--- src/rtl/rv32i_mem_pkg.sv ---
// Shared types and default widths for the unified instruction/data memory path.
package rv32i_mem_pkg;

    localparam int unsigned DEFAULT_AW = 32;
    localparam int unsigned DEFAULT_DW = 32;
    // Starvation counter width; STARVE_LIMIT must fit (1..15)
    localparam int unsigned STARVE_CW  = 4;

    // Which requester owns the read data returning next cycle
    typedef enum logic [1:0] {
        NONE = 2'd0,
        IF   = 2'd1,
        DM   = 2'd2
    } owner_t;

    typedef enum logic [1:0] {
        RUN    = 2'd0,
        DRAIN  = 2'd1,
        HALTED = 2'd2
    } halt_state_t;

endpackage

--- src/rtl/arb_starve_ctr.sv ---
// Saturating count of consecutive data grants taken while a fetch waits.
module arb_starve_ctr #(
    parameter int unsigned CW = 4
) (
    input  logic          clk,
    input  logic          rst,
    input  logic          inc,
    input  logic          clr,
    input  logic [CW-1:0] limit,
    output logic          at_limit
);

    logic [CW-1:0] cnt_q, cnt_d;

    // Clear wins over increment; increment stops at the limit
    always_comb begin
        cnt_d = cnt_q;
        if (clr) begin
            cnt_d = '0;
        end else if (inc && (cnt_q < limit)) begin
            cnt_d = cnt_q + CW'(1);
        end
    end

    // Counter register
    always_ff @(posedge clk or negedge rst) begin
        if (!rst) begin
            cnt_q <= '0;
        end else begin
            cnt_q <= cnt_d;
        end
    end

    assign at_limit = (cnt_q == limit);

endmodule

--- src/rtl/unified_mem_arbiter.sv ---
// Arbitrates one single-port synchronous-read memory between fetch and data
// ports, returns read data to its owner a cycle later, and sequences halt.
module unified_mem_arbiter
    import rv32i_mem_pkg::*;
#(
    parameter int unsigned AW           = DEFAULT_AW,
    parameter int unsigned DW           = DEFAULT_DW,
    parameter int unsigned STARVE_LIMIT = 4
) (
    input  logic            clk,
    input  logic            rst,
    input  logic            if_req,
    input  logic [AW-1:0]   if_addr,
    output logic            if_gnt,
    output logic            if_rvalid,
    output logic [DW-1:0]   if_rdata,
    input  logic            dm_req,
    input  logic            dm_we,
    input  logic [DW/8-1:0] dm_be,
    input  logic [AW-1:0]   dm_addr,
    input  logic [DW-1:0]   dm_wdata,
    output logic            dm_gnt,
    output logic            dm_rvalid,
    output logic [DW-1:0]   dm_rdata,
    output logic            mem_en,
    output logic            mem_we,
    output logic [DW/8-1:0] mem_be,
    output logic [AW-3:0]   mem_addr,
    output logic [DW-1:0]   mem_wdata,
    input  logic [DW-1:0]   mem_rdata,
    input  logic            halt,
    output logic            halt_ack,
    output logic [31:0]     stall_cycles
);

    halt_state_t state_q, state_d;
    owner_t      owner_q, owner_d;
    logic [31:0] stall_q;
    logic        at_limit;
    logic        fetch_blocked;
    logic        starve_inc;
    logic        starve_clr;

    // Byte-offset bits are dropped on the word-addressed memory
    logic unused_addr_bits;
    assign unused_addr_bits = ^{if_addr[1:0], dm_addr[1:0]};

    arb_starve_ctr #(
        .CW (STARVE_CW)
    ) u_starve (
        .clk      (clk),
        .rst      (rst),
        .inc      (starve_inc),
        .clr      (starve_clr),
        .limit    (STARVE_CW'(STARVE_LIMIT)),
        .at_limit (at_limit)
    );

    // Grant decision: data by default, fetch when data idle or fetch is starved.
    // Fetch is blocked from the cycle halt is first seen.
    always_comb begin
        fetch_blocked = (state_q != RUN) | halt;
        if_gnt        = if_req & ~fetch_blocked & (~dm_req | at_limit);
        dm_gnt        = dm_req & ~if_gnt;
        starve_inc    = dm_gnt & if_req;
        starve_clr    = if_gnt | ~if_req;
    end

    // Memory command follows the winner; all zero when idle
    always_comb begin
        mem_en    = if_gnt | dm_gnt;
        mem_we    = 1'b0;
        mem_be    = '0;
        mem_addr  = '0;
        mem_wdata = '0;
        if (if_gnt) begin
            mem_be   = '1;
            mem_addr = if_addr[AW-1:2];
        end else if (dm_gnt) begin
            mem_we    = dm_we;
            mem_be    = dm_be;
            mem_addr  = dm_addr[AW-1:2];
            mem_wdata = dm_wdata;
        end
    end

    // Tag the owner of the read data that returns next cycle; stores tag nothing
    always_comb begin
        owner_d = NONE;
        if (if_gnt) begin
            owner_d = IF;
        end else if (dm_gnt && !dm_we) begin
            owner_d = DM;
        end
    end

    // Owner tag register; reset discards any in-flight read
    always_ff @(posedge clk or negedge rst) begin
        if (!rst) begin
            owner_q <= NONE;
        end else begin
            owner_q <= owner_d;
        end
    end

    // Steer returning read data to the tagged port
    always_comb begin
        if_rvalid = (owner_q == IF);
        dm_rvalid = (owner_q == DM);
        if_rdata  = if_rvalid ? mem_rdata : '0;
        dm_rdata  = dm_rvalid ? mem_rdata : '0;
    end

    // Halt FSM state register
    always_ff @(posedge clk or negedge rst) begin
        if (!rst) begin
            state_q <= RUN;
        end else begin
            state_q <= state_d;
        end
    end

    // Halt FSM next state: drain waits only for an outstanding fetch read
    always_comb begin
        state_d = state_q;
        case (state_q)
            RUN:     if (halt) state_d = DRAIN;
            DRAIN:   if (owner_q != IF) state_d = HALTED;
            HALTED:  state_d = HALTED;
            default: state_d = RUN;
        endcase
    end

    // Halt FSM output: acknowledged once no fetch data remains in flight
    always_comb begin
        halt_ack = (state_q == HALTED) || ((state_q == DRAIN) && (owner_q != IF));
    end

    // Fetch stall cycles while running, saturating
    always_ff @(posedge clk or negedge rst) begin
        if (!rst) begin
            stall_q <= '0;
        end else if ((state_q == RUN) && if_req && !if_gnt && (stall_q != '1)) begin
            stall_q <= stall_q + 32'd1;
        end
    end

    assign stall_cycles = stall_q;

endmodule

--- config.mk ---
export PLATFORM = asap7
export DESIGN_NAME = unified_mem_arbiter
export DESIGN_NICKNAME = d
export VERILOG_FILES = /design/src/rtl/rv32i_mem_pkg.sv /design/src/rtl/arb_starve_ctr.sv /design/src/rtl/unified_mem_arbiter.sv
export SDC_FILE = /design/constraint.sdc
export NUM_CORES = 1
export LEC_CHECK = 0
export ABC_CLOCK_PERIOD_IN_PS = 210
export BUFFER_PORTS_ARGS = -buffer_cell BUFx2_ASAP7_75t_R
export CAP_MARGIN = 10
export CORE_MARGIN = 2.5
export CORE_UTILIZATION = 38
export CORNER = BC
export DETAILED_ROUTE_END_ITERATION = 10
export HOLD_SLACK_MARGIN = 3.0
export PLACE_DENSITY = 0.89
export SYNTH_ARGS = -nofsm -noshare
export SYNTH_HDL_FRONTEND = slang
export SYNTH_SLANG_ARGS = --single-unit
--- constraint.sdc ---
# times in ps, capacitances in fF
create_clock -name clk -period 210 [get_ports clk]
set_clock_uncertainty 5 [all_clocks]
set_input_delay 21 -clock clk [delete_from_list [all_inputs] [get_ports clk]]
set_output_delay 21 -clock clk [all_outputs]
set_load 2 [all_outputs]
# ---- Word-level counts from Yosys, hierarchy flattened
# Index checks and enable logic that the tools add are counted.
dict set report totals {
  out_inout_bits 169
  elab_cells 58
  in_bits 138
  register_bits 40
}
dict set report op_classes {
  eq_ne 9
  add_sub_neg 2
  mux 17
  n_lt_le_gt_ge 1
  reduce_logical 13
  bitwise_logic 12
}
# op count
set op_table {}
lappend op_table {{two-way mux 32 bit} 4}
lappend op_table {{two-way mux 30 bit} 2}
lappend op_table {{adder 32 x 1 -> 32 bit (second input constant)} 1}
lappend op_table {{inequality test 32 bit (second input constant)} 1}
lappend op_table {{two-way mux 4 bit} 4}
lappend op_table {{two-way mux 2 bit} 4}
lappend op_table {{logical AND 1 bit} 6}
lappend op_table {{case mux 2 bit (3 select lines)} 1}
lappend op_table {{adder 4 x 1 -> 4 bit (second input constant)} 1}
lappend op_table {{AND 1 bit} 4}
lappend op_table {{equality test 2 x 1 -> 1 bit (second input constant)} 2}
lappend op_table {{equality test 2 bit (second input constant)} 2}
lappend op_table {{equality test 4 x 3 -> 1 bit (second input constant)} 1}
lappend op_table {{< comparator 4 x 3 -> 1 bit (second input constant)} 1}
lappend op_table {{inequality test 2 bit (second input constant)} 2}
lappend op_table {{inverter 1 bit} 4}
lappend op_table {{OR 1 bit} 4}
lappend op_table {{nonzero test 2 bit} 2}
lappend op_table {{logical NOT 1 bit} 2}
lappend op_table {{logical NOT 2 bit} 1}
lappend op_table {{two-way mux 1 bit} 2}
lappend op_table {{inequality test 2 x 1 -> 1 bit (second input constant)} 1}
lappend op_table {{AND reduction 2 bit} 1}
lappend op_table {{logical OR 1 bit} 1}

# ---- Logic depth before layout (Yosys ltp)
# Gate-level depths: netlist (run 1).
dict set report logic_depth {
  ltp_word 11
  depth_mapped 7
  depth_no_buf 5
}

# ---- By module
# A second synthesis (run 1) with hierarchy kept.
dict set report hier_totals {
  hier_cells 425
  hier_area_um2 50.578
}
# module area_each_um2 seq_area_each_um2 cells_per_inst n_inst
set modules_own_cells {}
lappend modules_own_cells {unified_mem_arbiter 45.708 13.647 390 1}
lappend modules_own_cells {arb_starve_ctr 4.870 1.516 35 1}

# ---- Worst setup path before layout (run 1)
# OpenSTA, ideal clock, no wires.
dict set report synth_path {
  path_type {reg-to-reg}
  start {register stall_q[4] (netlist: stall_cycles[4])}
  end {register stall_q[29] (netlist: stall_cycles[29])}
  path_slack_ps -7.6
  n_path_buf 1
  t_required_ps 189.7
  path_stages_with_launch 7
  synth_period_minus_slack_ps 217.6
  arrival_time_ps 197.2
  setup_time_ps 15.3
  cell_sequence {DFFASRHQNx1 > OR5x1 > BUFx6f > OR3x2 > OR3x2 > OR5x1 > XNOR2x1}
}
dict set report synth_between {
  elab_chain_len 2
  elab_cells_between_ends 3
  cone_classes {add/sub: 1; eq/ne: 1; reduce/logical: 1}
}
# item line
set synth_rtl {}
lappend synth_rtl {{start: declaration} unified_mem_arbiter.sv:38} ;# logic [31:0] stall_q;
lappend synth_rtl {{start signal: assignment} unified_mem_arbiter.sv:144} ;# stall_q <= stall_q + 32'd1;
lappend synth_rtl {{branches (longest 2 deep; another with adder 32 x 1 -> 32 bit)} -}
# Parallel ways; which one is timed is not known.
# A chain may end at the register's enable or synchronous reset.

# ---- Worst setup path in the final report (run 1)
dict set report layout_path {
  start {register u_starve.cnt_q[0]}
  end {output port mem_addr[10]}
}
dict set report layout_between {
  elab_chain_len 7
}
# item line
set layout_rtl {}
lappend layout_rtl {{start: declaration} arb_starve_ctr.sv:13} ;# logic [CW-1:0] cnt_q, cnt_d;
lappend layout_rtl {{start signal: assignment} arb_starve_ctr.sv:30} ;# cnt_q <= cnt_d;
lappend layout_rtl {{equality test 4 x 3 -> 1 bit (*)} arb_starve_ctr.sv:34} ;# assign at_limit = (cnt_q == limit);
lappend layout_rtl {{OR 1 bit (*)} unified_mem_arbiter.sv:63} ;# if_gnt = if_req & ~fetch_blocked & (~dm_req | at_limit);
lappend layout_rtl {{AND 1 bit (*)} unified_mem_arbiter.sv:63}
lappend layout_rtl {{inverter 1 bit} unified_mem_arbiter.sv:64} ;# dm_gnt = dm_req & ~if_gnt;
lappend layout_rtl {{AND 1 bit} unified_mem_arbiter.sv:64}
lappend layout_rtl {{two-way mux 30 bit} unified_mem_arbiter.sv:79} ;# end else if (dm_gnt) begin
lappend layout_rtl {{two-way mux 30 bit (*)} unified_mem_arbiter.sv:76} ;# if (if_gnt) begin
lappend layout_rtl {{end: declaration} unified_mem_arbiter.sv:28} ;# output logic [AW-3:0] mem_addr,
# Every way passes the cells marked *; elsewhere a longest branch is shown, timed or not.

==> results of run 1 <==
==> path summary, 6_finish.rpt <==
path / start / end / depth (start not counted)
worst max-delay path: u_starve.cnt_q[0]$_DFFE_PN0P_ / mem_addr[10] / 7
worst min-delay path: halt / state_q[0]$_DFFE_PN0P_ / 3
worst max register to register: stall_cycles[4]$_DFFE_PN0P_ / stall_cycles[23]$_DFFE_PN0P_ / 6
worst min register to register: stall_cycles[31]$_DFFE_PN0P_ / stall_cycles[31]$_DFFE_PN0P_ / 1
max in group asynchronous: rst / state_q[1]$_DFFE_PN0P_ / 2
min in group asynchronous: rst / stall_cycles[10]$_DFFE_PN0P_ / 2
==> state kept, by name, indices dropped and copies added, names as in the netlist <==
name,count
u_starve.cnt_q,4
owner_q,2
state_q,2
stall_cycles,32
==> per-stage QoR <==
stage | utilization | hold slack (ps) | TNS [ps] | setup slack [ps] | instance area [um2]
floorplan | - | -0.903 | -63.4 | -7.54 | 50.7
global placement | 0.618 | 32.7 | -7.73 | -3.18 | 77.2
detailed placement | 0.618 | 32.7 | -19.3 | -4.31 | 77.2
CTS | 0.642 | 3.29 | -2300 | -38.1 | 80.2
global route | 0.649 | 3.86 | -2862 | -46.0 | 81.1
finish | 0.649 | 3.69 | -2345 | -39.1 | 81.1
==> per-layer routing <==
layer / part of all wire / vias up
M1: - / 2192
M2: 0.24 / 2793
M3: 0.38 / 587
M4: 0.23 / 215
M5: 0.14 / 0
M6: 0 / 0
M7: 0 / -
==> critical path, cell delays in order, from the launching register on <==
cell	delay [ps]
DFFASRHQNx1_ASAP7_75t_R	47
NAND2x1_ASAP7_75t_R	10
OA31x2_ASAP7_75t_R	19
OR3x2_ASAP7_75t_R	34
BUFx6f_ASAP7_75t_R	21
AND3x1_ASAP7_75t_R	16
AO21x1_ASAP7_75t_R	16
BUFx3_ASAP7_75t_R	14
==> report_power, final <==
group	internal (mW)	switching [mW]	total, mW	leakage, nW
clock	0.125	0.101	0.226	0.919
combinational	0.300	0.277	0.578	49.7
sequential	0.241	0.0142	0.255	4.48
==> cells by family after synthesis <==
| group | synth area share |
|---|---|
| simple gates | 0.396 |
| buf+inv | 0.107 |
| compound gates | 0.128 |
| flops | 0.310 |
| xor+xnor | 0.0570 |
| other cells | 0.000895 |
==> placed cells by master, fill, tap and decap left out, types with 2 or more instances in the layout <==
master                   count
AND2x2_ASAP7_75t_R           6
AND3x1_ASAP7_75t_R         135
AND3x2_ASAP7_75t_R           2
AND4x1_ASAP7_75t_R           5
AO21x1_ASAP7_75t_R          41
AOI21x1_ASAP7_75t_R          6
AOI22x1_ASAP7_75t_R          2
BUFx12_ASAP7_75t_R           2
BUFx2_ASAP7_75t_R          262
BUFx3_ASAP7_75t_R          109
BUFx4_ASAP7_75t_R            5
BUFx6f_ASAP7_75t_R           8
DFFASRHQNx1_ASAP7_75t_R     40
INVx1_ASAP7_75t_R           46
NOR2x1_ASAP7_75t_R           2
NOR3x1_ASAP7_75t_R           4
OA211x2_ASAP7_75t_R          5
OA21x2_ASAP7_75t_R           4
OAI21x1_ASAP7_75t_R          4
OR2x2_ASAP7_75t_R            3
OR3x1_ASAP7_75t_R           22
OR3x2_ASAP7_75t_R            3
OR4x1_ASAP7_75t_R           15
OR5x1_ASAP7_75t_R            7
TIEHIx1_ASAP7_75t_R         40
XNOR2x1_ASAP7_75t_R          4
XNOR2x2_ASAP7_75t_R         13
==> timing repair <==
item,in CTS,in global routing
hold endpoints to repair,45,0
setup buffers,5,8
hold buffers,6,0
pin swaps,7,11
setup endpoints to repair,88,93
resized for setup,54,3
cloned,1,0
==> cell type report <==
cell class,count,area [um2]
Inverter,47,2.07
Clock inverter,1,0.102
Tie cell,40,1.75
Clock buffer,7,0.977
Tap cell,82,2.39
Sequential cell,40,15.2
Fill cell,658,43.8
Multi-Input combinational cell,290,28.7
Timing Repair Buffer,380,29.9
==> report_table.html, run 1 <==
<table>
<tr><th>Metric</th><th>Value</th></tr>
<tr><th colspan="2">Outcome</th></tr>
<tr><td>Run status</td><td>complete, but fails checks</td></tr>
<tr><td>Violations in the final reports</td><td>setup timing</td></tr>
<tr><th colspan="2">Die</th></tr>
<tr><td>Chip height</td><td>between 15 and 20 um</td></tr>
<tr><td>Die X</td><td>between 15 and 20 um</td></tr>
<tr><td>Core Area</td><td>125 um2</td></tr>
<tr><td>Initial core utilization</td><td>0.391</td></tr>
<tr><td>I/O pins</td><td>just over 300</td></tr>
<tr><td>Num rows</td><td>41</td></tr>
<tr><td>Die outline area</td><td>about 270 um2</td></tr>
<tr><th colspan="2">Route</th></tr>
<tr><td>Via count of the routed design</td><td>5787</td></tr>
<tr><td>Residual antenna-violating net count after detailed routing</td><td>0</td></tr>
<tr><td>Count of TritonRoute iterations in the first routing pass</td><td>4</td></tr>
<tr><td>Detailed-route vias per instance</td><td>between 6 and 7</td></tr>
<tr><td>Total Wirelength</td><td>2270 um</td></tr>
<tr><td>Initial drt markers</td><td>240</td></tr>
<tr><td>DRC</td><td>0</td></tr>
<tr><td>Average wire per standard cell</td><td>between 2 and 3 um</td></tr>
<tr><td>M4 wire length</td><td>520 um</td></tr>
<tr><td>Detail Route M3 WL</td><td>873 um</td></tr>
<tr><td>Wire length the detailed router placed on M2</td><td>552 um</td></tr>
<tr><th colspan="2">Clocking</th></tr>
<tr><td>Max clock buf depth</td><td>2</td></tr>
<tr><td>Count of H-tree levels built during CTS</td><td>2</td></tr>
<tr><td>Clock Pin Slew Worst Setup and Hold Paths</td><td>18 ps</td></tr>
<tr><td>Insertion delay to the later sink of the worst-skew pair</td><td>~43 ps</td></tr>
<tr><td>TritonCTS clock tree</td><td>done</td></tr>
<tr><td>Clock Tree Root</td><td>BUFx4_ASAP7_75t_R</td></tr>
<tr><td>CTS sink cnt</td><td>40</td></tr>
<tr><td>Total clock buffers created by CTS</td><td>5</td></tr>
<tr><th colspan="2">STA</th></tr>
<tr><td>Setup ws final</td><td>-39.1 ps</td></tr>
<tr><td>Transition time at the pin with the least slew margin</td><td>about 140 ps</td></tr>
<tr><td>Final Hold Viols</td><td>0</td></tr>
<tr><td>Normalized max-slew margin</td><td>0.566</td></tr>
<tr><td>Fmax</td><td>4020 MHz</td></tr>
<tr><td>Final Max Slew Viols</td><td>0</td></tr>
<tr><td>Final setup violation count</td><td>81</td></tr>
<tr><td>Setup repair after global routing missed its margin</td><td>yes</td></tr>
<tr><td>Tmin final</td><td>between 200 and 250 ps</td></tr>
<tr><td>Final period util</td><td>1.19</td></tr>
<tr><th colspan="2">Cells and area</th></tr>
<tr><td>Ratio of cells with drive above 1 in the final layout</td><td>0.534</td></tr>
<tr><td>Area grow syn2layout</td><td>66.0%</td></tr>
<tr><td>Ant. Diodes</td><td>0</td></tr>
<tr><td>Non-filler cells, final</td><td>between 800 and 900</td></tr>
<tr><td>Layout Nets</td><td>between 900 and 1k</td></tr>
<tr><th colspan="2">Global route</th></tr>
<tr><td>M2 routing resource usage after global routing</td><td>0.152</td></tr>
<tr><td>Global-route wire length before repair</td><td>3160 um</td></tr>
<tr><td>Maximum number of pins on one net before global-route repair</td><td>between 70 and 80</td></tr>
<tr><td>M3 demand-to-capacity share in global routing</td><td>0.159</td></tr>
<tr><td>M4 demand-to-capacity share in global routing</td><td>0.101</td></tr>
<tr><td>Via count of the first global-routing pass</td><td>5250</td></tr>
<tr><td>Tot GR Track Use</td><td>0.0960</td></tr>
<tr><td>Aggregate global routing overflow</td><td>0</td></tr>
<tr><td>Routing layer with the top usage in global route</td><td>M3</td></tr>
<tr><th colspan="2">Placement</th></tr>
<tr><td>Routability-driven placement congestion ratio</td><td>around 0.57</td></tr>
<tr><td>Post-Place Cells</td><td>about 860</td></tr>
<tr><td>Count of input and output buffers</td><td>302</td></tr>
<tr><td>Sum of net half-perimeters after detailed placement</td><td>1940 um</td></tr>
<tr><th colspan="2">Synth</th></tr>
<tr><td>Async set-or-reset flop fraction in the synthesized netlist</td><td>1.00</td></tr>
<tr><td>Netlist area before placement</td><td>between 40 and 50 um2</td></tr>
<tr><td>Warnings from Yosys</td><td>1</td></tr>
<tr><td>Biggest area consumer among synthesized cells</td><td>DFFASRHQNx1_ASAP7_75t_R</td></tr>
<tr><td>Count of different cell masters after synthesis</td><td>28</td></tr>
<tr><td>Total of flip-flops plus latches after synthesis</td><td>40</td></tr>
<tr><td>Leading cell types by total area after synthesis</td><td>DFFASRHQNx1_ASAP7_75t_R (31%), AND3x1_ASAP7_75t_R (25%), AO21x1_ASAP7_75t_R (7.3%)</td></tr>
<tr><td>Portion of synthesized cell area occupied by the leading cell type</td><td>0.310</td></tr>
<tr><td>Synth top cells by count</td><td>AND3x1_ASAP7_75t_R (137), INVx1_ASAP7_75t_R (47), AO21x1_ASAP7_75t_R (41)</td></tr>
<tr><td>Top_reg_cell synth</td><td>DFFASRHQNx1_ASAP7_75t_R</td></tr>
<tr><td>Syn_area_per_cell</td><td>0.116 um2</td></tr>
<tr><td>Number of cells produced by synthesis</td><td>between 400 and 500</td></tr>
<tr><td>Cell with the most instances after synthesis</td><td>AND3x1_ASAP7_75t_R</td></tr>
<tr><td>Portion of the post-synthesis area used by sequential elements</td><td>0.310</td></tr>
<tr><th colspan="2">Power and ir drop</th></tr>
<tr><td>Power density over the cells</td><td>13000 mW/mm2</td></tr>
<tr><td>Total power</td><td>roughly 1.1 mW</td></tr>
<tr><td>Static leakage</td><td>~55 nW</td></tr>
<tr><td>Maximum vdd ir drop</td><td>around 7.4 mV</td></tr>
<tr><th colspan="2">Setup path</th></tr>
<tr><td>CP Launch Type</td><td>flip-flop</td></tr>
<tr><td>Crit path capture type</td><td>output pin</td></tr>
<tr><td>Maximum fanout count along the critical path</td><td>13</td></tr>
<tr><td>Data arrival time at the worst-slack endpoint</td><td>roughly 220 ps</td></tr>
<tr><td>Worst Setup Path Type</td><td>reg2out</td></tr>
<tr><td>Required @ worst endpoint</td><td>about 180 ps</td></tr>
<tr><td>Worst reg2reg setup slack</td><td>-7 ps</td></tr>
<tr><th colspan="2">Run</th></tr>
<tr><td>Total of max-cap violations</td><td>0</td></tr>
<tr><th colspan="2">Worst hold path</th></tr>
<tr><td>Kind of path behind the tightest hold check</td><td>in2reg</td></tr>
</table>
Note: power is estimated with default switching activity, not from simulation.
==> inputs of run 2 (changes only) <==
--- a/config.mk
+++ b/config.mk
@@ -8,7 +8,6 @@
 export ABC_CLOCK_PERIOD_IN_PS = 210
 export BUFFER_PORTS_ARGS = -buffer_cell BUFx2_ASAP7_75t_R
 export CAP_MARGIN = 10
-export CORE_MARGIN = 2.5
 export CORE_UTILIZATION = 38
 export CORNER = BC
 export DETAILED_ROUTE_END_ITERATION = 10
==> report_table.html, run 2 (synthesis results as in run 1) <==
<table>
<tr><th>Metric</th><th>Value</th></tr>
<tr><th colspan="2">Cells and area</th></tr>
<tr><td>Ratio of cells with drive above 1 in the final layout</td><td>0.539 (was 0.534)</td></tr>
<tr><td>Layout Nets</td><td>942 (unchanged)</td></tr>
<tr><td>Non-filler cells, final</td><td>887 (unchanged)</td></tr>
<tr><td>Fraction of the core area covered by cells at the end of the flow</td><td>0.657 (was 0.649)</td></tr>
<tr><td>Filler cell count in the final layout</td><td>694 (was 658)</td></tr>
<tr><td>Most frequent cells in the layout</td><td>BUFx2_ASAP7_75t_R (244), AND3x1_ASAP7_75t_R (134), BUFx3_ASAP7_75t_R (114) (was BUFx2_ASAP7_75t_R (262), AND3x1_ASAP7_75t_R (135), BUFx3_ASAP7_75t_R (109))</td></tr>
<tr><td>Leading cell type in the layout, fill and taps excluded</td><td>BUFx2_ASAP7_75t_R (unchanged)</td></tr>
<tr><td>Ant. Diodes</td><td>0 (unchanged)</td></tr>
<tr><td>Area grow syn2layout</td><td>67.9% (was 66.0%)</td></tr>
<tr><td>Max FFs per register</td><td>32 (unchanged)</td></tr>
<tr><th colspan="2">Global route</th></tr>
<tr><td>Via count of the first global-routing pass</td><td>5276 (was 5250)</td></tr>
<tr><td>Tot GR Track Use</td><td>0.118 (was 0.0960)</td></tr>
<tr><td>Maximum number of pins on one net before global-route repair</td><td>73 (unchanged)</td></tr>
<tr><td>Aggregate global routing overflow</td><td>0 (unchanged)</td></tr>
<tr><td>Global-route wire length before repair</td><td>2690 um (was 3160 um)</td></tr>
<tr><th colspan="2">STA</th></tr>
<tr><td>Final period util</td><td>1.19 (about the same)</td></tr>
<tr><td>Final Hold Viols</td><td>0 (unchanged)</td></tr>
<tr><td>Fmax</td><td>4000 MHz (was 4020 MHz)</td></tr>
<tr><td>Setup repair after global routing missed its margin</td><td>yes (unchanged)</td></tr>
<tr><td>Min Hold Slack</td><td>1.11 ps (was 3.69 ps)</td></tr>
<tr><td>Tmin final</td><td>250 ps (was 249 ps)</td></tr>
<tr><td>Setup ws final</td><td>-39.8 ps (was -39.1 ps)</td></tr>
<tr><td>Transition time at the pin with the least slew margin</td><td>156 ps (was 139 ps)</td></tr>
<tr><td>Final Max Slew Viols</td><td>0 (unchanged)</td></tr>
<tr><td>Normalized max-slew margin</td><td>0.514 (was 0.566)</td></tr>
<tr><td>Final setup violation count</td><td>97 (was 81)</td></tr>
<tr><th colspan="2">Clocking</th></tr>
<tr><td>CTS sink cnt</td><td>40 (unchanged)</td></tr>
<tr><td>TritonCTS clock tree</td><td>done (unchanged)</td></tr>
<tr><td>Count of H-tree levels built during CTS</td><td>2 (unchanged)</td></tr>
<tr><td>Insertion delay to the later sink of the worst-skew pair</td><td>43 ps (about the same)</td></tr>
<tr><td>Clock Pin Slew Worst Setup and Hold Paths</td><td>19 ps (was 18 ps)</td></tr>
<tr><td>Max clock buf depth</td><td>2 (unchanged)</td></tr>
<tr><td>Clock Tree Root</td><td>BUFx4_ASAP7_75t_R (unchanged)</td></tr>
<tr><td>Total clock buffers created by CTS</td><td>5 (unchanged)</td></tr>
<tr><th colspan="2">Outcome</th></tr>
<tr><td>Run status</td><td>complete, but fails checks (unchanged)</td></tr>
<tr><td>Violations in the final reports</td><td>setup timing (unchanged)</td></tr>
<tr><th colspan="2">Die</th></tr>
<tr><td>I/O pins</td><td>307 (unchanged)</td></tr>
<tr><td>Die outline area</td><td>178 um2 (was 267 um2)</td></tr>
<tr><td>Num rows</td><td>41 (unchanged)</td></tr>
<tr><td>Core Area</td><td>125 um2 (unchanged)</td></tr>
<tr><td>Chip height</td><td>13.3 um (was 16.3 um)</td></tr>
<tr><td>Die X</td><td>13.3 um (was 16.3 um)</td></tr>
<tr><td>Initial core utilization</td><td>0.391 (unchanged)</td></tr>
<tr><th colspan="2">Run</th></tr>
<tr><td>Total of max-cap violations</td><td>0 (unchanged)</td></tr>
<tr><th colspan="2">Route</th></tr>
<tr><td>Total Wirelength</td><td>1870 um (was 2270 um)</td></tr>
<tr><td>Average wire per standard cell</td><td>2.10 um (was 2.56 um)</td></tr>
<tr><td>DRC</td><td>0 (unchanged)</td></tr>
<tr><td>Via count of the routed design</td><td>5749 (was 5787)</td></tr>
<tr><td>Detailed-route vias per instance</td><td>6.48 (was 6.52)</td></tr>
<tr><td>Count of TritonRoute iterations in the first routing pass</td><td>4 (unchanged)</td></tr>
<tr><td>Residual antenna-violating net count after detailed routing</td><td>0 (unchanged)</td></tr>
<tr><td>Initial drt markers</td><td>201 (was 240)</td></tr>
<tr><th colspan="2">Power and ir drop</th></tr>
<tr><td>Total power</td><td>1.04 mW (was 1.06 mW)</td></tr>
<tr><td>Power density over the cells</td><td>12700 mW/mm2 (was 13000 mW/mm2)</td></tr>
<tr><td>Maximum vdd ir drop</td><td>7.16 mV (was 7.43 mV)</td></tr>
<tr><td>Static leakage</td><td>56.9 nW (was 55.1 nW)</td></tr>
<tr><th colspan="2">Setup path</th></tr>
<tr><td>Crit path capture type</td><td>output pin (unchanged)</td></tr>
<tr><td>Maximum fanout count along the critical path</td><td>5 (was 13)</td></tr>
<tr><td>Data arrival time at the worst-slack endpoint</td><td>224 ps (was 223 ps)</td></tr>
<tr><td>CP Launch Type</td><td>flip-flop (unchanged)</td></tr>
<tr><td>Worst Setup Path Type</td><td>reg2out (unchanged)</td></tr>
<tr><td>Required @ worst endpoint</td><td>184 ps (about the same)</td></tr>
<tr><th colspan="2">Placement</th></tr>
<tr><td>Sum of net half-perimeters after detailed placement</td><td>1490 um (was 1940 um)</td></tr>
<tr><td>Routability-driven placement congestion ratio</td><td>0.595 (was 0.567)</td></tr>
<tr><td>Post-Place Cells</td><td>857 (was 859)</td></tr>
<tr><td>Count of input and output buffers</td><td>302 (unchanged)</td></tr>
<tr><td>Minimum setup slack after placement</td><td>-16.1 ps (was -4.31 ps)</td></tr>
<tr><th colspan="2">Worst hold path</th></tr>
<tr><td>Kind of path behind the tightest hold check</td><td>in2async (was in2reg)</td></tr>
</table>
[run 2: cell types whose count changed in the layout (fill, tap and decap cells not counted), moves of 2 or more]
cell / delta
OR3x2_ASAP7_75t_R: +2
BUFx4f_ASAP7_75t_R: +2
BUFx2_ASAP7_75t_R: -18
BUFx6f_ASAP7_75t_R: +10
BUFx3_ASAP7_75t_R: +5
AND3x4_ASAP7_75t_R: +2
INVx3_ASAP7_75t_R: +2
[run 2: metrics by stage]
stage                     cell area [um2]  setup TNS (ps)
after global placement               77.3            -172
after global routing                 82.0           -3106
after CTS                            80.2           -2850
final                                82.0           -2535
after detailed placement             77.3            -304
after floorplan                      50.7           -63.4
[run 2: path summary, 6_finish.rpt]
path	slack, ps	start	depth (start not counted)	endpoint
setup / recovery	-40	state_q[1]$_DFFE_PN0P_	7	mem_addr[15]
hold / removal	1	rst	2	stall_cycles[13]$_DFFE_PN0P_
setup reg to reg	-14	stall_cycles[1]$_DFFE_PN0P_	5	stall_cycles[29]$_DFFE_PN0P_
hold reg to reg	37	stall_cycles[31]$_DFFE_PN0P_	1	stall_cycles[31]$_DFFE_PN0P_
max in group asynchronous	165	rst	2	stall_cycles[31]$_DFFE_PN0P_
min in group clk	10	dm_we	5	owner_q[1]$_DFF_PN0_
[run 2: repair_timing]
item	CTS	global route
pin swaps	21	45
setup buffers	5	6
gates cloned	1	5
gates resized for setup	53	44
setup endpoints to repair	101	127
hold buffers	5	0
hold endpoints to repair	44	0
[run 2: final cells by class]
type	count	area (um2)	share of cell area
clock buffer	6	0.744	0.00907
clock inverter	2	0.160	0.00196
inverter	47	2.10	0.0256
multi-input combinational	291	29.0	0.353
sequential	40	15.2	0.185
tap	82	2.39	0.0292
tie	40	1.75	0.0213
timing repair buffer	379	30.7	0.375
[run 2: critical path, stage by stage, from the launching register on]
cell,delay [ps]
DFFASRHQNx1_ASAP7_75t_R,47
AND3x2_ASAP7_75t_R,25
INVx2_ASAP7_75t_R,7
OR3x2_ASAP7_75t_R,34
BUFx3_ASAP7_75t_R,21
AND3x1_ASAP7_75t_R,13
AO21x1_ASAP7_75t_R,17
BUFx3_ASAP7_75t_R,15
[run 2: power breakdown]
group          total, mW  switching, mW  internal, mW
combinational      0.588          0.278         0.310
sequential         0.256         0.0155         0.241
clock              0.194         0.0990        0.0946
total               1.04          0.392         0.646
[run 2: layer usage]
metal  routed length (um)  up-vias  part of all wire  global-route usage
M7                      0        -                 0                   0
M6                      0        0                 0                   0
M5                    207        0              0.11              0.0749
M4                    356      174              0.19              0.0835
M3                    760      564              0.41               0.200
M2                    542     2815              0.29               0.235
M1                      -     2196                 -                   -
==> inputs of run 3 (changes only) <==
--- a/config.mk
+++ b/config.mk
@@ -5,10 +5,11 @@
 export SDC_FILE = /design/constraint.sdc
 export NUM_CORES = 1
 export LEC_CHECK = 0
+export ABC_AREA = 1
 export ABC_CLOCK_PERIOD_IN_PS = 210
 export BUFFER_PORTS_ARGS = -buffer_cell BUFx2_ASAP7_75t_R
 export CAP_MARGIN = 10
-export CORE_UTILIZATION = 38
+export CORE_UTILIZATION = 40
 export CORNER = BC
 export DETAILED_ROUTE_END_ITERATION = 10
 export HOLD_SLACK_MARGIN = 3.0
==> report_table.html, run 3 <==
<table>
<tr><th>Metric</th><th>Value</th></tr>
<tr><th colspan="2">Cells and area</th></tr>
<tr><td>Most frequent cells in the layout</td><td>BUFx2_ASAP7_75t_R (240), AND3x1_ASAP7_75t_R (107), BUFx3_ASAP7_75t_R (105) (was BUFx2_ASAP7_75t_R (244), AND3x1_ASAP7_75t_R (134), BUFx3_ASAP7_75t_R (114))</td></tr>
<tr><td>Max FFs per register</td><td>32 (unchanged)</td></tr>
<tr><td>Leading cell type in the layout, fill and taps excluded</td><td>BUFx2_ASAP7_75t_R (unchanged)</td></tr>
<tr><td>Ratio of cells with drive above 1 in the final layout</td><td>0.500 (was 0.539)</td></tr>
<tr><td>Ant. Diodes</td><td>0 (unchanged)</td></tr>
<tr><td>Layout Nets</td><td>999 (was 942)</td></tr>
<tr><td>Filler cell count in the final layout</td><td>685 (was 694)</td></tr>
<tr><td>Area grow syn2layout</td><td>55.5% (was 67.9%)</td></tr>
<tr><th colspan="2">Route</th></tr>
<tr><td>M4 wire length</td><td>336 um (was 356 um)</td></tr>
<tr><td>Detailed-route vias per instance</td><td>6.48 (about the same)</td></tr>
<tr><td>Wire length the detailed router placed on M2</td><td>602 um (was 542 um)</td></tr>
<tr><td>Initial drt markers</td><td>297 (was 201)</td></tr>
<tr><td>Average wire per standard cell</td><td>2.19 um (was 2.10 um)</td></tr>
<tr><td>Via count of the routed design</td><td>6153 (was 5749)</td></tr>
<tr><td>Detail Route M3 WL</td><td>967 um (was 760 um)</td></tr>
<tr><td>Residual antenna-violating net count after detailed routing</td><td>0 (unchanged)</td></tr>
<tr><td>DRC</td><td>0 (unchanged)</td></tr>
<tr><td>Total Wirelength</td><td>2080 um (was 1870 um)</td></tr>
<tr><td>Count of TritonRoute iterations in the first routing pass</td><td>4 (unchanged)</td></tr>
<tr><th colspan="2">Die</th></tr>
<tr><td>Die X</td><td>14.1 um (was 13.3 um)</td></tr>
<tr><td>Core Area</td><td>142 um2 (was 125 um2)</td></tr>
<tr><td>Die outline area</td><td>197 um2 (was 178 um2)</td></tr>
<tr><td>I/O pins</td><td>307 (unchanged)</td></tr>
<tr><td>Num rows</td><td>44 (was 41)</td></tr>
<tr><td>Initial core utilization</td><td>0.408 (was 0.391)</td></tr>
<tr><td>Chip height</td><td>14.1 um (was 13.3 um)</td></tr>
<tr><th colspan="2">Clocking</th></tr>
<tr><td>Total clock buffers created by CTS</td><td>5 (unchanged)</td></tr>
<tr><td>Clock Pin Slew Worst Setup and Hold Paths</td><td>18 ps (was 19 ps)</td></tr>
<tr><td>Max clock buf depth</td><td>2 (unchanged)</td></tr>
<tr><td>TritonCTS clock tree</td><td>done (unchanged)</td></tr>
<tr><td>Count of H-tree levels built during CTS</td><td>2 (unchanged)</td></tr>
<tr><td>CTS sink cnt</td><td>40 (unchanged)</td></tr>
<tr><td>Insertion delay to the later sink of the worst-skew pair</td><td>43 ps (about the same)</td></tr>
<tr><td>Clock Tree Root</td><td>BUFx4_ASAP7_75t_R (unchanged)</td></tr>
<tr><th colspan="2">Synth</th></tr>
<tr><td>Biggest area consumer among synthesized cells</td><td>DFFASRHQNx1_ASAP7_75t_R (unchanged)</td></tr>
<tr><td>Async set-or-reset flop fraction in the synthesized netlist</td><td>1.00 (unchanged)</td></tr>
<tr><td>XOR/XNOR share of the synthesized area</td><td>0.0773 (was 0.0570)</td></tr>
<tr><td>Synth top cells by count</td><td>AND3x1_ASAP7_75t_R (107), INVx1_ASAP7_75t_R (56), OAI21x1_ASAP7_75t_R (52) (was AND3x1_ASAP7_75t_R (137), INVx1_ASAP7_75t_R (47), AO21x1_ASAP7_75t_R (41))</td></tr>
<tr><td>Netlist area before placement</td><td>58.1 um2 (was 48.9 um2)</td></tr>
<tr><td>Count of different cell masters after synthesis</td><td>25 (was 28)</td></tr>
<tr><td>Syn_area_per_cell</td><td>0.120 um2 (was 0.116 um2)</td></tr>
<tr><td>Number of cells produced by synthesis</td><td>486 (was 420)</td></tr>
<tr><td>Top_reg_cell synth</td><td>DFFASRHQNx1_ASAP7_75t_R (unchanged)</td></tr>
<tr><td>Adder-cell area share of the yosys netlist</td><td>0 (unchanged)</td></tr>
<tr><td>Portion of the post-synthesis area used by sequential elements</td><td>0.261 (was 0.310)</td></tr>
<tr><td>Simple-gate area share of the yosys netlist</td><td>0.364 (was 0.396)</td></tr>
<tr><td>Warnings from Yosys</td><td>1 (unchanged)</td></tr>
<tr><td>Leading cell types by total area after synthesis</td><td>DFFASRHQNx1_ASAP7_75t_R (26%), AND3x1_ASAP7_75t_R (16%), OAI21x1_ASAP7_75t_R (10%) (was DFFASRHQNx1_ASAP7_75t_R (31%), AND3x1_ASAP7_75t_R (25%), AO21x1_ASAP7_75t_R (7.3%))</td></tr>
<tr><td>Cell with the most instances after synthesis</td><td>AND3x1_ASAP7_75t_R (unchanged)</td></tr>
<tr><td>Compound-gate portion of the synthesized area</td><td>0.201 (was 0.128)</td></tr>
<tr><td>Main combinational cell family by area after synthesis</td><td>simple AND/OR/NAND/NOR gates (unchanged)</td></tr>
<tr><td>Portion of synthesized cell area occupied by the leading cell type</td><td>0.261 (was 0.310)</td></tr>
<tr><td>Total of flip-flops plus latches after synthesis</td><td>40 (unchanged)</td></tr>
<tr><th colspan="2">Power and ir drop</th></tr>
<tr><td>Maximum vdd ir drop</td><td>5.13 mV (was 7.16 mV)</td></tr>
<tr><td>Part of the power in the clock network</td><td>0.153 (was 0.187)</td></tr>
<tr><td>Switching Fraction</td><td>0.428 (was 0.378)</td></tr>
<tr><td>Combinational share of power</td><td>0.630 (was 0.567)</td></tr>
<tr><td>Sequential group share of total power</td><td>0.218 (was 0.247)</td></tr>
<tr><td>Total power</td><td>1.29 mW (was 1.04 mW)</td></tr>
<tr><td>Static leakage</td><td>55.9 nW (was 56.9 nW)</td></tr>
<tr><td>Power density over the cells</td><td>14300 mW/mm2 (was 12700 mW/mm2)</td></tr>
<tr><td>Net load switching power</td><td>554 uW (was 392 uW)</td></tr>
<tr><td>Internal portion of total power</td><td>738 uW (was 646 uW)</td></tr>
<tr><th colspan="2">Setup path</th></tr>
<tr><td>Worst setup path start</td><td>state_q[1]$_DFFE_PN0P_ (unchanged)</td></tr>
<tr><td>Critical path's top delay family</td><td>simple AND/OR/NAND/NOR gates (unchanged)</td></tr>
<tr><td>Critical path's largest stage delay</td><td>45 ps (was 47 ps)</td></tr>
<tr><td>Critical-path cell with the highest stage delay</td><td>DFFASRHQNx1_ASAP7_75t_R (unchanged)</td></tr>
<tr><td>Maximum fanout count along the critical path</td><td>34 (was 5)</td></tr>
<tr><td>Worst Setup Path Type</td><td>reg2out (unchanged)</td></tr>
<tr><td>Number of buffers and inverters on the critical path</td><td>2 (was 3)</td></tr>
<tr><td>Cells along the critical path</td><td>AND2x2 -&gt; AND3x1 -&gt; NAND2x2 -&gt; BUFx12f -&gt; AND3x1 -&gt; BUFx3 (was AND3x2 -&gt; INVx2 -&gt; OR3x2 -&gt; BUFx3 -&gt; AND3x1 -&gt; AO21x1 -&gt; BUFx3)</td></tr>
<tr><td>Top cell by count, worst path</td><td>AND3x1_ASAP7_75t_R (was BUFx3_ASAP7_75t_R)</td></tr>
<tr><td>Beginning of the worst register-to-register path</td><td>stall_cycles[5]$_DFFE_PN0P_ (was stall_cycles[1]$_DFFE_PN0P_)</td></tr>
<tr><td>Required @ worst endpoint</td><td>184 ps (about the same)</td></tr>
<tr><td>Crit path capture type</td><td>output pin (unchanged)</td></tr>
<tr><td>CP Launch Type</td><td>flip-flop (unchanged)</td></tr>
<tr><td>Data arrival time at the worst-slack endpoint</td><td>210 ps (was 224 ps)</td></tr>
<tr><td>Worst reg2reg setup slack</td><td>-4 ps (was -14 ps)</td></tr>
<tr><th colspan="2">STA</th></tr>
<tr><td>Transition time at the pin with the least slew margin</td><td>139 ps (was 156 ps)</td></tr>
<tr><td>Setup repair after global routing missed its margin</td><td>yes (unchanged)</td></tr>
<tr><td>Setup ws final</td><td>-25.7 ps (was -39.8 ps)</td></tr>
<tr><td>Normalized max-slew margin</td><td>0.564 (was 0.514)</td></tr>
<tr><td>Fmax</td><td>4240 MHz (was 4000 MHz)</td></tr>
<tr><td>Final Hold Viols</td><td>0 (unchanged)</td></tr>
<tr><td>Tmin final</td><td>236 ps (was 250 ps)</td></tr>
<tr><td>Final setup violation count</td><td>83 (was 97)</td></tr>
<tr><td>Final period util</td><td>1.12 (was 1.19)</td></tr>
<tr><td>Final Max Slew Viols</td><td>0 (unchanged)</td></tr>
<tr><th colspan="2">Outcome</th></tr>
<tr><td>Violations in the final reports</td><td>setup timing (unchanged)</td></tr>
<tr><td>Run status</td><td>complete, but fails checks (unchanged)</td></tr>
<tr><th colspan="2">Placement</th></tr>
<tr><td>Minimum setup slack after placement</td><td>-2.29 ps (was -16.1 ps)</td></tr>
<tr><td>Sum of net half-perimeters after detailed placement</td><td>1640 um (was 1490 um)</td></tr>
<tr><td>Routability-driven placement congestion ratio</td><td>0.621 (was 0.595)</td></tr>
<tr><td>Count of input and output buffers</td><td>302 (unchanged)</td></tr>
<tr><th colspan="2">Worst hold path</th></tr>
<tr><td>Kind of path behind the tightest hold check</td><td>in2async (unchanged)</td></tr>
<tr><th colspan="2">Global route</th></tr>
<tr><td>Tot GR Track Use</td><td>0.118 (about the same)</td></tr>
<tr><td>Via count of the first global-routing pass</td><td>5700 (was 5276)</td></tr>
<tr><td>Maximum number of pins on one net before global-route repair</td><td>41 (was 73)</td></tr>
<tr><td>Global-route wire length before repair</td><td>2970 um (was 2690 um)</td></tr>
<tr><td>Aggregate global routing overflow</td><td>0 (unchanged)</td></tr>
<tr><th colspan="2">Run</th></tr>
<tr><td>Total of max-cap violations</td><td>0 (unchanged)</td></tr>
</table>
[run 3: cell count changes after synthesis, sizes merged, moves of 25 or more]
cell / delta
AND3: -30
OAI21: +48
NOR2: +47
AO21: -32
OR3: -25
XOR2: +28
NAND2: +46
AO22: +30
[run 3: through the flow]
| stage | utilization | hold WS, ps | TNS, ps | instance area, um2 | instances |
|---|---|---|---|---|---|
| 4_1_cts | 0.628 | 10.3 | -1321 | 89.4 | 945 |
| 6_report | 0.635 | 5.69 | -1558 | 90.4 | 950 |
| 2_1_floorplan | - | -0.903 | -210 | 59.9 | 525 |
| 3_5_place_dp | 0.600 | 32.6 | -47.2 | 85.4 | 920 |
| 3_3_place_gp | 0.600 | 32.0 | -5.68 | 85.4 | 920 |
| 5_1_grt | 0.635 | 10.8 | -2064 | 90.4 | 950 |
[run 3: cell type report]
| class | count | area (um2) | share of cell area |
|---|---|---|---|
| multi-input cells | 353 | 38.0 | 0.420 |
| tie cells | 40 | 1.75 | 0.0194 |
| repair inverters | 2 | 0.219 | 0.00242 |
| flip-flops and latches | 40 | 15.2 | 0.168 |
| well taps | 88 | 2.57 | 0.0284 |
| inverters | 59 | 2.76 | 0.0305 |
| clock inverters | 1 | 0.0729 | 0.000806 |
| repair buffers | 360 | 29.1 | 0.322 |
| clock buffers | 7 | 0.816 | 0.00903 |
[run 3: power groups by stage]
stage	clock network (mW)	registers (mW)	logic, mW
2_1_floorplan	0	0.297	0.472
3_3_place_gp	0	0.288	0.713
3_5_place_dp	0	0.289	0.719
4_1_cts	0.196	0.281	0.777
5_1_grt	0.204	0.283	0.844
6_report	0.197	0.281	0.813
[run 3: worst paths after layout]
check	end	depth (start not counted)
setup / recovery	mem_wdata[31]	6
hold / removal	stall_cycles[9]$_DFFE_PN0P_	2
setup reg to reg	stall_cycles[10]$_DFFE_PN0P_	8
hold reg to reg	stall_cycles[8]$_DFFE_PN0P_	1
max in group asynchronous	stall_cycles[17]$_DFFE_PN0P_	2
min in group clk	state_q[0]$_DFFE_PN0P_	4
[run 3: what timing repair did]
action                                 4_1_cts  5_1_grt
setup endpoints to repair                  107      115
pin swaps                                   28        9
setup buffers                                8        2
endpoints found under the hold margin       42        0
cloned                                       4        3
resized for setup                           78       34
hold buffers                                 5        0
[run 3: logic make-up after synthesis]
group | Yosys count
other cells | 1
compound gates | 99
buf+inv | 93
simple gates | 225
flops | 40
xor+xnor | 28
[run 3: worst reg2reg max path, stage by stage (launching register included)]
cell and delay (ps):
DFFASRHQNx1_ASAP7_75t_R 60, NOR2x2_ASAP7_75t_R 16, NAND2x2_ASAP7_75t_R 17, NOR2x2_ASAP7_75t_R 14, AND3x1_ASAP7_75t_R 16, AOI21x1_ASAP7_75t_R 21, BUFx6f_ASAP7_75t_R 27, INVx6_ASAP7_75t_R 13
OAI21x1_ASAP7_75t_R 12
[run 3: routing by layer]
metal	track usage	vias up
M4	0.0532	173
M3	0.244	564
M7	0	-
M5	0.0439	2
M6	0	2
M2	0.232	3086
M1	-	2326
